`config.mk`:
```
export PLATFORM = ihp-sg13g2
export DESIGN_NAME = ex_operand_stage
export DESIGN_NICKNAME = d
export VERILOG_FILES = /design/src/rtl/ex_pkg.sv /design/src/rtl/ex_alu_dec.sv /design/src/rtl/ex_operand_stage.sv
export SDC_FILE = /design/constraint.sdc
export NUM_CORES = 1
export LEC_CHECK = 0
export BUFFER_PORTS_ARGS = -buffer_cell sg13g2_buf_2
export CORE_ASPECT_RATIO = 0.75
export CORE_MARGIN = 35
export CORE_UTILIZATION = 40
export DETAILED_ROUTE_END_ITERATION = 8
export PLACE_DENSITY = 0.76
export SLEW_MARGIN = 20
export SYNTH_ARGS = -nofsm -noshare
export SYNTH_HDL_FRONTEND = slang
export SYNTH_HIERARCHICAL = 1
export SYNTH_SLANG_ARGS = --single-unit
```
`constraint.sdc`:
```
create_clock -name clk -period 4.6 [get_ports clk]
set_clock_uncertainty 0.1 [all_clocks]
set_input_delay 0 -clock clk [delete_from_list [all_inputs] [get_ports clk]]
set_output_delay 0 -clock clk [all_outputs]
set_load 0.01 [all_outputs]
```
`src/rtl/ex_pkg.sv`:
```
// Shared encodings for the execute operand stage: ALU control codes,
// RISC-V base opcodes, operand-select codes and the held-instruction slot.
package ex_pkg;

  typedef enum logic [3:0] {
    ALU_ADD  = 4'b0000,
    ALU_SUB  = 4'b0010,
    ALU_AND  = 4'b0100,
    ALU_OR   = 4'b0101,
    ALU_XOR  = 4'b0110,
    ALU_SLTU = 4'b1000,
    ALU_SLT  = 4'b1001,
    ALU_SLL  = 4'b1100,
    ALU_SRL  = 4'b1101,
    ALU_SRA  = 4'b1110
  } alu_ctl_e;

  typedef enum logic [1:0] {
    DA_RS1  = 2'd0,
    DA_ZERO = 2'd1,
    DA_PC   = 2'd2
  } da_sel_e;

  typedef enum logic [1:0] {
    DB_RS2  = 2'd0,
    DB_IMM  = 2'd1,
    DB_FOUR = 2'd2
  } db_sel_e;

  localparam logic [6:0] OPC_LUI    = 7'b0110111;
  localparam logic [6:0] OPC_AUIPC  = 7'b0010111;
  localparam logic [6:0] OPC_JAL    = 7'b1101111;
  localparam logic [6:0] OPC_JALR   = 7'b1100111;
  localparam logic [6:0] OPC_BRANCH = 7'b1100011;
  localparam logic [6:0] OPC_LOAD   = 7'b0000011;
  localparam logic [6:0] OPC_STORE  = 7'b0100011;
  localparam logic [6:0] OPC_OP_IMM = 7'b0010011;
  localparam logic [6:0] OPC_OP     = 7'b0110011;

  typedef struct packed {
    logic [31:0] pc;
    logic [31:0] rs1_data;
    logic [31:0] rs2_data;
    logic [31:0] imm;
    logic [4:0]  rs1;
    logic [4:0]  rs2;
    logic [4:0]  rd;
    logic [6:0]  opcode;
    logic [2:0]  funct3;
    logic        funct7_5;
  } slot_t;

endpackage

```
`src/rtl/ex_alu_dec.sv`:
```
// Combinational decode of opcode/funct fields into ALU control, operand
// selects, register-write enable, illegal flag and source-register usage.
module ex_alu_dec
  import ex_pkg::*;
(
  input  logic [6:0] opcode,
  input  logic [2:0] funct3,
  input  logic       funct7_5,
  input  logic [4:0] rd,
  output logic [3:0] alu_ctl,
  output da_sel_e    da_sel,
  output db_sel_e    db_sel,
  output logic       wen,
  output logic       illegal,
  output logic       rs1_used,
  output logic       rs2_used
);

  // SUB exists only in register form; the alt bit always selects SRA vs SRL.
  function automatic alu_ctl_e arith_ctl(input logic [2:0] f3, input logic alt,
                                         input logic is_reg);
    alu_ctl_e c;
    case (f3)
      3'b000:  c = (is_reg && alt) ? ALU_SUB : ALU_ADD;
      3'b001:  c = ALU_SLL;
      3'b010:  c = ALU_SLT;
      3'b011:  c = ALU_SLTU;
      3'b100:  c = ALU_XOR;
      3'b101:  c = alt ? ALU_SRA : ALU_SRL;
      3'b110:  c = ALU_OR;
      default: c = ALU_AND;
    endcase
    return c;
  endfunction

  alu_ctl_e ctl;
  logic     rd_nz;

  assign rd_nz   = (rd != '0);
  assign alu_ctl = ctl;

  always_comb begin
    ctl      = ALU_ADD;
    da_sel   = DA_RS1;
    db_sel   = DB_RS2;
    wen      = 1'b0;
    illegal  = 1'b0;
    rs1_used = 1'b1;
    rs2_used = 1'b0;
    case (opcode)
      OPC_OP: begin
        ctl      = arith_ctl(funct3, funct7_5, 1'b1);
        rs2_used = 1'b1;
        wen      = rd_nz;
      end
      OPC_OP_IMM: begin
        ctl    = arith_ctl(funct3, funct7_5, 1'b0);
        db_sel = DB_IMM;
        wen    = rd_nz;
      end
      OPC_LUI: begin
        da_sel   = DA_ZERO;
        db_sel   = DB_IMM;
        rs1_used = 1'b0;
        wen      = rd_nz;
      end
      OPC_AUIPC: begin
        da_sel   = DA_PC;
        db_sel   = DB_IMM;
        rs1_used = 1'b0;
        wen      = rd_nz;
      end
      OPC_JAL: begin
        da_sel   = DA_PC;
        db_sel   = DB_FOUR;
        rs1_used = 1'b0;
        wen      = rd_nz;
      end
      OPC_JALR: begin
        da_sel = DA_PC;
        db_sel = DB_FOUR;
        wen    = rd_nz;
      end
      OPC_LOAD: begin
        db_sel = DB_IMM;
        wen    = rd_nz;
      end
      OPC_STORE: begin
        db_sel   = DB_IMM;
        rs2_used = 1'b1;
      end
      OPC_BRANCH: begin
        rs2_used = 1'b1;
        case (funct3[2:1])
          2'b10:   ctl = ALU_SLT;
          2'b11:   ctl = ALU_SLTU;
          default: ctl = ALU_SUB;
        endcase
      end
      default: begin
        illegal = 1'b1;
      end
    endcase
  end

endmodule

```
`src/rtl/ex_operand_stage.sv`:
```
// Single-slot operand stage between decode and the ALU: holds one
// instruction, detects load-use hazards, forwards MEM/WB results.
module ex_operand_stage
  import ex_pkg::*;
(
  input  logic        clk,
  input  logic        rst,
  input  logic        id_valid,
  output logic        id_ready,
  input  logic [31:0] id_pc,
  input  logic [31:0] id_rs1_data,
  input  logic [31:0] id_rs2_data,
  input  logic [31:0] id_imm,
  input  logic [4:0]  id_rs1,
  input  logic [4:0]  id_rs2,
  input  logic [4:0]  id_rd,
  input  logic [6:0]  id_opcode,
  input  logic [2:0]  id_funct3,
  input  logic        id_funct7_5,
  input  logic        flush,
  input  logic        mem_wen,
  input  logic [4:0]  mem_rd,
  input  logic [31:0] mem_data,
  input  logic        mem_is_load,
  input  logic        wb_wen,
  input  logic [4:0]  wb_rd,
  input  logic [31:0] wb_data,
  output logic        ex_valid,
  input  logic        ex_ready,
  output logic [31:0] alu_da,
  output logic [31:0] alu_db,
  output logic [3:0]  alu_ctl,
  output logic [31:0] ex_pc,
  output logic [4:0]  ex_rd,
  output logic        ex_wen,
  output logic [31:0] ex_store_data,
  output logic        ex_illegal,
  output logic [2:0]  ex_br_funct3
);

  logic        v_q;
  slot_t       slot_q;
  slot_t       slot_d;
  logic        capture;
  logic        hazard;
  logic [31:0] rs1_fwd;
  logic [31:0] rs2_fwd;

  logic [3:0]  dec_ctl;
  da_sel_e     dec_da_sel;
  db_sel_e     dec_db_sel;
  logic        dec_wen;
  logic        dec_illegal;
  logic        rs1_used;
  logic        rs2_used;

  assign slot_d = '{pc: id_pc, rs1_data: id_rs1_data, rs2_data: id_rs2_data,
                    imm: id_imm, rs1: id_rs1, rs2: id_rs2, rd: id_rd,
                    opcode: id_opcode, funct3: id_funct3, funct7_5: id_funct7_5};

  ex_alu_dec u_dec (
    .opcode   (slot_q.opcode),
    .funct3   (slot_q.funct3),
    .funct7_5 (slot_q.funct7_5),
    .rd       (slot_q.rd),
    .alu_ctl  (dec_ctl),
    .da_sel   (dec_da_sel),
    .db_sel   (dec_db_sel),
    .wen      (dec_wen),
    .illegal  (dec_illegal),
    .rs1_used (rs1_used),
    .rs2_used (rs2_used)
  );

  assign hazard = v_q & mem_is_load & mem_wen & (mem_rd != '0) &
                  ((rs1_used & (slot_q.rs1 == mem_rd)) |
                   (rs2_used & (slot_q.rs2 == mem_rd)));

  assign ex_valid = v_q & ~hazard;
  assign id_ready = ~v_q | (ex_ready & ~hazard);
  assign capture  = id_valid & id_ready & ~flush;

  always_ff @(posedge clk) begin
    if (rst) begin
      v_q    <= 1'b0;
      slot_q <= '0;
    end else begin
      if (flush)
        v_q <= 1'b0;
      else if (capture)
        v_q <= 1'b1;
      else if (ex_valid && ex_ready)
        v_q <= 1'b0;
      if (capture)
        slot_q <= slot_d;
    end
  end

  // A load in MEM has no data yet, so it is skipped and WB may still supply
  // an older value; the hazard logic stalls whenever that matters.
  always_comb begin
    rs1_fwd = slot_q.rs1_data;
    if (mem_wen && !mem_is_load && (mem_rd != '0) && (mem_rd == slot_q.rs1))
      rs1_fwd = mem_data;
    else if (wb_wen && (wb_rd != '0) && (wb_rd == slot_q.rs1))
      rs1_fwd = wb_data;

    rs2_fwd = slot_q.rs2_data;
    if (mem_wen && !mem_is_load && (mem_rd != '0) && (mem_rd == slot_q.rs2))
      rs2_fwd = mem_data;
    else if (wb_wen && (wb_rd != '0) && (wb_rd == slot_q.rs2))
      rs2_fwd = wb_data;
  end

  always_comb begin
    case (dec_da_sel)
      DA_ZERO: alu_da = '0;
      DA_PC:   alu_da = slot_q.pc;
      default: alu_da = rs1_fwd;
    endcase
    case (dec_db_sel)
      DB_IMM:  alu_db = slot_q.imm;
      DB_FOUR: alu_db = 32'd4;
      default: alu_db = rs2_fwd;
    endcase
  end

  assign alu_ctl       = dec_ctl;
  assign ex_pc         = slot_q.pc;
  assign ex_rd         = slot_q.rd;
  assign ex_wen        = v_q & dec_wen;
  assign ex_store_data = rs2_fwd;
  assign ex_illegal    = v_q & dec_illegal;
  assign ex_br_funct3  = slot_q.funct3;

endmodule

```
==> run summary, run 1 <==
Status: finished with violations
Failing checks: fanout limit
Max-fanout violation count: 1
R2R depth: 14
Die area: 88100 sq um
Final setup viols: 0
Crit-path most repeated cell: buf_1
Gate power share: 14.4%
N_diodes: 0
Critical path start-end classification: reg2reg
Row cnt: 51
Pwr per Cell Area: 141 nW/um^2
Total number of vias: 12000
CP bufs+invs: 7
DRT antenna net count: 0
IO Pins: 380
Sw power: 0.783 mW
Rel. slew slack: 76.4%
Post-route cell area: 28800 sq um
Maximum vdd drop: 2.34 mV
Drt pass-1 iters: 4
Clk buf depth: 3
Share of layout cells above drive strength 1: 21.1%
Placed Area: 24400 sq um
Clock network power share: 37.8%
Filler cells: 2669
Core footprint: 50300 sq um
Fin worst setup slack: 1.59 ns
Clock-pin slew on the worst setup and hold paths: 0.03 ns
Routed WL: 71500 microns
IO buf count: 379
Tcrit/Tclk final: 65.5%
RSZ-0062 raised after global routing: false
Placed cells: 1845
Post-Layout Cell Count: 2073
Critical Path RT: 4.76 ns
Switching Fraction: 19.3%
Crit path max fanout: 8
Setup TNS: 0 ns
First-pass GRT wire length: 101000 microns
Slew Limit Fails: 0
Flop pwr share: 47.8%
Worst-skew pair later-pin latency: 0.38 ns
Via/cell ratio: 5.79
CTS tree: done
Max_cap viols: 0
Slew @ Worst Pin: 0.593 ns
Placement Setup Slack: 2.00 ns
GRT Residual Overflow: 0
Post_cts resized: 0
Slowest-stage cell, CP: dlygate4sd3_1
Synthesis Warnings: 4
Worst R2R Setup Slack: 1.59 ns
Worst hold start: rst
Crit-path max cell delay: 0.39 ns
Critical Path AT: 3.17 ns
GPL Wtd Cong: 0.632
Worst setup SP type: flip-flop
Number of global-route vias before repair: 12300
Fmax: 332 MHz
Die height: 266 microns
CTS buffer count: 49
Detailed-route DRC error count: 0
#FFs+latches synth: 155
Worst Hold Depth: 5
P_leak: 1570 nW
Root Buffer: buf_8
Largest net degree at the start of global routing: 17
Reg-to-Reg Start: slot_q[10]$_SDFFE_PP0P_
Total track usage: 10.3%
Initial antenna violation count: 0
Initial DRC Count: 705
Post-CTS Setup Inserts: 0
Synth unique cells: 35
Internal Pwr Total: 3.27 mW
TAP cells: 0
Area Overhead vs Synth: 40.7%
H-tree levels: 5
Hold path endpoint: slot_q[97]$_SDFFE_PP0P_
Worst hold path type: in2reg
Final hold slack: 0.114 ns
Clock Sinks: 155
FF-to-FF End: ex_pc[10]$_SDFFE_PP0P_
Mapped Cells: 1315
WL/cell: 34.5 microns
Delay-heaviest family, CP: buffers and inverters
Initial Util: 40.7%
Final Net Count: 2306
Final HPWL DP: 58300 microns
Power Total: 4.06 mW
Critical Path, Cell by Cell: buf_1 > nand3_1 > mux2_1 > or2_1 > inv_1 > nor3_1 > o21ai_1 > and4_2 > buf_1 > buf_1 > buf_1 > buf_1 > mux2_1 > dlygate4sd3_1
Avg Cell Area, Syn: 15.6 sq um
DIE WIDTH: 331 microns
Final Hold Fails: 0
Util after Layout: 57.2%
Final min period: 3.01 ns
Mapped Area: 20500 sq um
Post-synthesis sequential area ratio: 37.1%
CP Capture Type: flip-flop
flip-flops by register name (all words and copies together), names as in the netlist:
| register | count |
|---|---|
| ex_pc | 32 |
| ex_rd | 5 |
| ex_br_funct3 | 3 |
| slot_q | 114 |
| v_q | 1 |
synth_stat cells, drive strengths merged:
master	n	area [sq um]
tiehi	1	7.26
nand3b	31	394
nor3	5	59.9
or2	6	54.4
mux2	157	2850
and2	6	54.4
and4	4	59.9
a22oi	1	10.8
a21oi	73	668
dfrbpq	155	7590
nand4	6	65.3
nand3	36	327
or4	2	29.0
and3	30	381
inv	45	245
nand2	41	301
nor2	41	298
nand2b	67	613
a221oi	97	1410
buf	157	1710
or3	2	25.4
nor4	9	131
o21ai	7	63.5
xor2	10	145
nor2b	321	2910
xnor2	5	72.6
logic make-up after synthesis:
| kind of cell | synth area share, % |
|---|---|
| compound gates | 10.5 |
| xor+xnor | 1.06 |
| buf+inv | 9.57 |
| flops | 37.1 |
| mux | 13.9 |
| other cells | 0.0354 |
| simple gates | 27.9 |
per-layer routing:
metal	vias to the layer above	track usage (%)	wire, microns
Metal5	-	0.0610	182
Metal4	20	0.334	3100
Metal3	500	16.5	31700
Metal2	5522	25.2	36600
Metal1	5958	-	-
how the worst max path moves through the flow:
stage                                  from                       end  slack [ns]  depth (start not counted)
detailed placement  slot_q[10]$_SDFFE_PP0P_   slot_q[37]$_SDFFE_PP0P_        2.00                         13
floorplan            slot_q[8]$_SDFFE_PP0P_  slot_q[100]$_SDFFE_PP0P_        2.93                         13
global placement    slot_q[10]$_SDFFE_PP0P_    ex_pc[17]$_SDFFE_PP0P_        2.11                         13
finish              slot_q[10]$_SDFFE_PP0P_    ex_pc[10]$_SDFFE_PP0P_        1.59                         14
CTS                 slot_q[10]$_SDFFE_PP0P_    ex_pc[18]$_SDFFE_PP0P_        1.61                         14
global route        slot_q[10]$_SDFFE_PP0P_    ex_pc[10]$_SDFFE_PP0P_        1.42                         14
placed cells by master (no fill, tap or decap), types with 2 or more instances in the layout:
cell type | synthesis | final
a21oi_1 | 72 | 72
a221oi_1 | 97 | 97
and2_1 | 6 | 6
and3_1 | 30 | 30
and4_1 | 3 | 3
buf_1 | 120 | 154
buf_16 | 8 | 16
buf_2 | 14 | 379
buf_8 | 15 | 33
dfrbpq_1 | 155 | 155
dlygate4sd3_1 | 0 | 174
inv_1 | 45 | 50
mux2_1 | 157 | 157
nand2_1 | 40 | 40
nand2b_1 | 66 | 66
nand3_1 | 36 | 36
nand3b_1 | 31 | 31
nand4_1 | 6 | 6
nor2_1 | 41 | 41
nor2b_1 | 321 | 321
nor3_1 | 3 | 3
nor3_2 | 2 | 2
nor4_1 | 6 | 6
nor4_2 | 3 | 3
o21ai_1 | 7 | 7
or2_1 | 6 | 6
or3_1 | 2 | 2
or4_1 | 2 | 2
tiehi | 1 | 155
xnor2_1 | 5 | 5
xor2_1 | 10 | 10
timing repair:
| item | in CTS | in global routing |
|---|---|---|
| hold buffers | 174 | 0 |
| setup endpoints to repair | 0 | 0 |
| hold endpoints to repair | 155 | 0 |
worst register-to-register path: cells and delay by family, from the launching register on:
| kind | cells | stage delay, ns |
|---|---|---|
| buffers and inverters | 7 | 1.46 |
| multiplexers | 2 | 0.38 |
| flip-flops | 1 | 0.18 |
| AO/OA/AOI/OAI | 1 | 0.15 |
| AND/OR/NAND/NOR | 4 | 0.65 |
power by group through the flow:
stage	Sequential, mW	Clock [mW]	Combinational, mW
after floorplan	1.94	0	0.304
after global placement	1.95	0	0.469
after detailed placement	1.95	0	0.478
after CTS	1.94	1.54	0.577
after global routing	1.94	1.60	0.628
final	1.94	1.53	0.586
final cells by class:
cell class | instances | area, sq um | area share, %
clock buffer | 49 | 1500 | 5.22
clock inverter | 5 | 27.2 | 0.0945
inverter | 45 | 245 | 0.850
multi-input combinational | 957 | 10900 | 37.9
sequential | 155 | 7590 | 26.4
tie | 155 | 1120 | 3.90
timing repair buffer | 707 | 7400 | 25.7
No activity file was read; power rests on OpenSTA's default activity.
==> run 2: changes to the inputs <==
--- a/config.mk
+++ b/config.mk
@@ -10,7 +10,7 @@
 export CORE_MARGIN = 35
 export CORE_UTILIZATION = 40
 export DETAILED_ROUTE_END_ITERATION = 8
-export PLACE_DENSITY = 0.76
+export PLACE_DENSITY = 0.78
 export SLEW_MARGIN = 20
 export SYNTH_ARGS = -nofsm -noshare
 export SYNTH_HDL_FRONTEND = slang
==> constraint.sdc (replaced) <==
create_clock -name clk -period 2.5 [get_ports clk]
set_clock_uncertainty 0.1 [all_clocks]
set_input_delay 0 -clock clk [delete_from_list [all_inputs] [get_ports clk]]
set_output_delay 0 -clock clk [all_outputs]
set_load 0.01 [all_outputs]
==> run 2 against run 1 <==
The run still ends with fanout limit unresolved. Register-to-register slack got worse by 1.4 ns. Sequential power rose by 84%. Flip-flop and latch count did not move. Worst hold slack got worse by 0.086 ns. Sequential share of layout area fell by 0.31 points. Non-clock buffer count rose by 26. Largest power group unchanged. Highest routed layer unchanged.
==> run summary, run 2 (synthesis results as in run 1) <==
Status: finished with violations
Failing checks: fanout limit
Critical path startpoint: slot_q[9]$_SDFFE_PP0P_
Total number of vias: 12100 (+1.2%)
Initial DRC Count: 857 (+22%)
Final Net Count: 2332 (+1.1%)
Largest net degree at the start of global routing: 17 (unchanged)
Critical Path AT: 2.51 ns (-0.66 ns)
Metal4 routed WL: 3280 microns (+5.9%)
RSZ-0062 raised after global routing: false
Rel. slew slack: 87.0% (+11 points)
H-tree levels: 5 (unchanged)
Routed WL: 72700 microns (+1.7%)
Sw power: 1.43 mW (+83%)
Max_cap viols: 0 (unchanged)
Worst setup SP type: flip-flop
CP Capture Type: flip-flop
Worst-skew pair later-pin latency: 0.38 ns (about the same)
Via/cell ratio: 5.79 (about the same)
Number of global-route vias before repair: 12400 (+0.20%)
Reg-to-Reg Start: slot_q[9]$_SDFFE_PP0P_
CTS buffer count: 49 (unchanged)
Row cnt: 51 (unchanged)
Die height: 266 microns (unchanged)
Tcrit/Tclk final: 94.3% (+29 points)
CTS tree: done
Drt pass-1 iters: 5 (+1)
Crit path max fanout: 8 (unchanged)
Worst R2R Setup Slack: 0.14 ns (-1.44 ns)
N_diodes: 0 (unchanged)
WL Metal3: 31900 microns (+0.76%)
Clock network power share: 37.5% (-0.3 points)
Initial Util: 40.7% (unchanged)
Slew Limit Fails: 0 (unchanged)
Slowest-stage cell, CP: dlygate4sd3_1
Critical path start-end classification: reg2reg
Initial antenna violation count: 0 (unchanged)
Final HPWL DP: 58600 microns (+0.50%)
WL/cell: 34.7 microns (+0.42%)
Root Buffer: buf_8
Maximum vdd drop: 8.09 mV (+250%)
Die area: 88100 sq um (unchanged)
IO Pins: 380 (unchanged)
IO buf count: 379 (unchanged)
DIE WIDTH: 331 microns (unchanged)
Share of layout cells above drive strength 1: 22.1% (+1.0 points)
Detailed-route DRC error count: 0 (unchanged)
Worst hold path type: in2reg
Wire length on Metal2: 37500 microns (+2.5%)
Critical Path, Cell by Cell: nand3_1 > mux2_1 > or2_1 > inv_1 > nor3_1 > o21ai_1 > and4_2 > buf_8 > buf_4 > buf_2 > mux2_1 > dlygate4sd3_1
Final Hold Fails: 0 (unchanged)
Clock Sinks: 155 (unchanged)
Max reg flops: 114 (unchanged)
Most common cell after layout, fill and taps aside: buf_2
Slew @ Worst Pin: 0.327 ns (-0.266 ns)
Power Total: 7.46 mW (+84%)
Max-fanout violation count: 1 (unchanged)
Clock-pin slew on the worst setup and hold paths: 0.03 ns (about the same)
Final setup viols: 0 (unchanged)
Most flops, register: slot_q
Final min period: 2.36 ns (-0.656 ns)
FF-to-FF End: ex_pc[6]$_SDFFE_PP0P_
First-pass GRT wire length: 102000 microns (+0.70%)
Area Overhead vs Synth: 42.4%
Switching Fraction: 19.2% (-0.15 points)
GRT Residual Overflow: 0 (unchanged)
Clk buf depth: 3 (unchanged)
P_leak: 1550 nW (-1.4%)
Core footprint: 50300 sq um (unchanged)
TAP cells: 0 (unchanged)
Gate power share: 14.7% (+0.3 points)
Fmax: 424 MHz (+28%)
Pwr per Cell Area: 256 nW/um^2 (+82%)
Critical Path RT: 2.65 ns (-2.11 ns)
Most frequent cells in the layout: buf_2, nor2b_1, dlygate4sd3_1
CP Capture Point: ex_pc[6]$_SDFFE_PP0P_
Internal Pwr Total: 6.03 mW (+84%)
Total track usage: 10.4% (+0.11 points)
GPL Wtd Cong: 0.631 (-0.21%)
Setup TNS: 0 ns (unchanged)
R2R depth: 12 (-2)
Crit-path most repeated cell: mux2_1
DRT antenna net count: 0 (unchanged)
Filler cells: 2665 (-0.15%)
Flop pwr share: 47.8% (about the same)
Crit-path max cell delay: 0.37 ns (-0.02 ns)
[run 2: cell types whose count changed in the layout (fill, tap and decap cells not counted), sizes merged]
cell	previous run	this run
buf	582	603
dlygate4sd3	174	179
[run 2: worst max-delay path, delay by kind of cell, from the launching register on]
family	cells	cell delay, ns
buf+inv	5	0.82
mux	2	0.33
simple gates	4	0.61
flops	1	0.24
compound gates	1	0.13
[run 2: routing by layer]
metal   up-vias  share of wire [%]  GRT usage [%]
Metal2     5572                 52           25.5
Metal5        -              0.062              0
Metal4       10                4.5          0.407
Metal3      537                 44           16.7
Metal1     6028                  -              -
[run 2: layout make-up]
class | count | area [sq um] | share of cell area [%]
multi-input cells | 957 | 10900 | 37.5
repair buffers | 733 | 7710 | 26.5
flip-flops and latches | 155 | 7590 | 26.0
clock buffers | 49 | 1500 | 5.16
tie cells | 155 | 1120 | 3.86
inverters | 45 | 245 | 0.840
clock inverters | 5 | 27.2 | 0.0933
[run 2: stage by stage]
stage | setup slack [ns] | hold WS [ns] | area (sq um) | utilization [%] | instances
global route | 0.000552 | 0.0331 | 29200 | 57.9 | 2099
CTS | 0.0235 | 0.000519 | 29100 | 57.8 | 2097
global placement | 0.462 | 0.0855 | 24600 | 49.0 | 1864
floorplan | 0.833 | -0.00174 | 21600 | - | 1469
finish | 0.143 | 0.0282 | 29200 | 57.9 | 2099
detailed placement | 0.414 | 0.0850 | 24600 | 49.0 | 1864
[run 2: power by group through the flow]
stage	Combinational, mW	Sequential [mW]	Clock (mW)
3_3_place_gp	0.871	3.59	0
3_5_place_dp	0.888	3.60	0
6_report	1.10	3.57	2.80
4_1_cts	1.07	3.57	2.82
5_1_grt	1.17	3.58	2.93
2_1_floorplan	0.558	3.57	0
[run 2: how the worst min path moves through the flow]
stage	from	end	depth (start not counted)
2_1_floorplan	id_valid	v_q$_SDFFE_PP0P_	2
3_3_place_gp	id_valid	v_q$_SDFFE_PP0P_	3
3_5_place_dp	id_valid	v_q$_SDFFE_PP0P_	3
4_1_cts	rst	ex_pc[4]$_SDFFE_PP0P_	4
5_1_grt	rst	ex_br_funct3[0]$_SDFFE_PP0P_	4
6_report	rst	ex_br_funct3[0]$_SDFFE_PP0P_	4
[run 2: repair_timing]
item                                   CTS  global route
pin swaps                                0             1
hold buffers                           179             0
setup buffers                            0             2
endpoints found under the hold margin  155             0
gates resized for setup                  1             8
setup endpoints to repair                1            38
==> run 3: changes to the inputs <==
--- a/config.mk
+++ b/config.mk
@@ -6,7 +6,6 @@
 export NUM_CORES = 1
 export LEC_CHECK = 0
 export BUFFER_PORTS_ARGS = -buffer_cell sg13g2_buf_2
-export CORE_ASPECT_RATIO = 0.75
 export CORE_MARGIN = 35
 export CORE_UTILIZATION = 40
 export DETAILED_ROUTE_END_ITERATION = 8
==> run 3 against run 2 <==
The flow still finishes with violations (fanout limit). Global-route usage barely moved. Final cell count fell by 0.86%. Fmax fell by 0.90%. Combinational power barely moved. Sequential share of layout area rose by 0.26 points. Final area fell by 0.97%. Clock power barely moved. Flip-flop and latch count did not move. Sequential power barely moved. Worst hold slack got worse by 0.0057 ns. Largest power group unchanged. Highest routed layer unchanged.
==> run summary, run 3 (synthesis results as in run 1) <==
Detailed-route DRC error count: 0 (unchanged)
Die height: 296 microns (+11%)
Final setup viols: 0 (unchanged)
WL/cell: 34.7 microns (+0.18%)
Failing checks: fanout limit
Most frequent cells in the layout: buf_2, nor2b_1, dlygate4sd3_1
Initial DRC Count: 925 (+7.9%)
Slew Limit Fails: 0 (unchanged)
Root Buffer: buf_8
GPL Wtd Cong: 0.625 (-0.98%)
CP Capture Type: output port
P_leak: 1570 nW (+1.2%)
Area Overhead vs Synth: 41.0%
Drt pass-1 iters: 5 (unchanged)
Maximum vdd drop: 4.78 mV (-41%)
Worst Hold Depth: 4 (unchanged)
Share of layout cells above drive strength 1: 22.0% (-0.097 points)
TAP cells: 0 (unchanged)
Flop pwr share: 47.9% (about the same)
DRT antenna net count: 0 (unchanged)
Post-route cell area: 28900 sq um (-0.97%)
Final HPWL DP: 57900 microns (-1.3%)
Clock-pin slew on the worst setup and hold paths: 0.03 ns (about the same)
Internal Pwr Total: 6.02 mW (-0.23%)
Filler cells: 2713 (+1.8%)
Fmax: 421 MHz (-0.90%)
Max reg flops: 114 (unchanged)
Uppermost layer routed: Metal5
Worst hold path type: in2reg
Switching Fraction: 19.3% (+0.099 points)
Critical path start-end classification: reg2out
Initial Util: 40.6% (-0.066 points)
Critical Path RT: 2.40 ns (-0.25 ns)
RSZ-0062 raised after global routing: false
Max_cap viols: 0 (unchanged)
Worst setup SP type: flip-flop
First-pass GRT wire length: 102000 microns (+0.26%)
Fin worst setup slack: 0.122 ns (-0.0215 ns)
CTS buffer count: 49 (unchanged)
Multi-input logic area: 10900 sq um (about the same)
IO buf count: 379 (unchanged)
H-tree levels: 5 (unchanged)
Die area: 87800 sq um (-0.37%)
Via/cell ratio: 5.90 (+2.0%)
Wire length on Metal2: 35300 microns (-5.7%)
Metal4 routed WL: 4860 microns (+48%)
Critical Path AT: 2.28 ns (-0.23 ns)
IO Pins: 380 (unchanged)
Gate power share: 14.5% (-0.2 points)
Post-Layout Cell Count: 2081 (-0.86%)
Total track usage: 10.4% (+0.016 points)
Max-fanout violation count: 1 (unchanged)
Most flops, register: slot_q
WL Metal3: 31900 microns (-0.17%)
Clk buf depth: 3 (unchanged)
R2R depth: 12 (unchanged)
Total number of vias: 12300 (+1.1%)
Initial antenna violation count: 0 (unchanged)
Routed WL: 72300 microns (-0.68%)
Status: finished with violations
DIE WIDTH: 296 microns (-11%)
Final Net Count: 2314 (-0.77%)
Placement Setup Slack: 0.405 ns (-0.00970 ns)
Worst-skew pair later-pin latency: 0.37 ns (about the same)
Rel. slew slack: 83.0% (-4.0 points)
N_diodes: 0 (unchanged)
Placed Area: 24700 sq um (about the same)
FF/Latch Area: 7590 sq um (unchanged)
Placed cells: 1863 (-0.054%)
CTS tree: done
Number of global-route vias before repair: 12300 (-0.62%)
Core footprint: 50400 sq um (+0.16%)
Setup TNS: 0 ns (unchanged)
GRT Residual Overflow: 0 (unchanged)
Final min period: 2.38 ns (+0.0215 ns)
Most common cell after layout, fill and taps aside: buf_2
Clock Sinks: 155 (unchanged)
Largest net degree at the start of global routing: 17 (unchanged)
Clock network power share: 37.7% (+0.2 points)
Sw power: 1.44 mW (+0.41%)
Final Hold Fails: 0 (unchanged)
Util after Layout: 57.3% (-0.66 points)
Tcrit/Tclk final: 95.1% (+0.86 points)
Row cnt: 59 (+16%)
Pwr per Cell Area: 258 nW/um^2 (+0.87%)
Crit path max fanout: 8 (unchanged)
Slew @ Worst Pin: 0.426 ns (+0.0995 ns)
## run 3: cell count changes in the layout (fill, tap and decap cells not counted), moves of 3 or more
cell / before / now
dlygate4sd3_1: 179 / 162
buf_1: 152 / 157
buf_2: 396 / 391
buf_4: 5 / 1
buf_8: 34 / 37
## run 3: area by class of cell
cell class,count,share of cell area (%)
Timing Repair Buffer,715,25.8
Inverter,45,0.848
Sequential cell,155,26.3
Tie cell,155,3.90
Clock inverter,5,0.0943
Clock buffer,49,5.21
Multi-Input combinational cell,957,37.9
## run 3: worst max-delay path: stages (launching register included)
cell and delay, ns:
dfrbpq_1 0.25, nand4_1 0.20, nor3_1 0.34, nand2_1 0.26, buf_2 0.19, buf_1 0.16, a221oi_1 0.26, nand2b_1 0.14
buf_2 0.10
## run 3: what timing repair did
action | 4_1_cts | 5_1_grt
hold endpoints to repair | 155 | 0
setup endpoints to repair | 0 | 25
hold buffers | 162 | 0
resized for setup | 0 | 7
setup buffers | 0 | 2
## run 3: metal layers
metal	vias up	global-route usage, %
Metal2	5664	25.2
Metal1	5979	-
Metal4	18	0.929
Metal5	-	0.0617
Metal3	624	16.4
## run 3: worst paths after layout
kind,startpoint,endpoint,slack (ns)
worst max-delay path,slot_q[9]$_SDFFE_PP0P_,alu_db[17],0.12
worst min-delay path,rst,ex_pc[6]$_SDFFE_PP0P_,0.02
worst max register to register,slot_q[8]$_SDFFE_PP0P_,ex_pc[1]$_SDFFE_PP0P_,0.25
worst min register to register,slot_q[51]$_SDFFE_PP0P_,slot_q[51]$_SDFFE_PP0P_,0.28
## run 3: stage by stage
step | hold slack, ns | total power, mW
global placement | 0.0703 | 4.46
finish | 0.0225 | 7.46
detailed placement | 0.0815 | 4.48
global route | 0.0221 | 7.67
CTS | 0.0109 | 7.44
floorplan | -0.00174 | 4.13
## run 3: power by group through the flow
stage / registers [mW] / logic [mW] / clock network, mW
floorplan: 3.57 / 0.558 / 0
global placement: 3.59 / 0.865 / 0
detailed placement: 3.59 / 0.882 / 0
CTS: 3.57 / 1.05 / 2.82
global route: 3.58 / 1.15 / 2.94
finish: 3.57 / 1.08 / 2.81
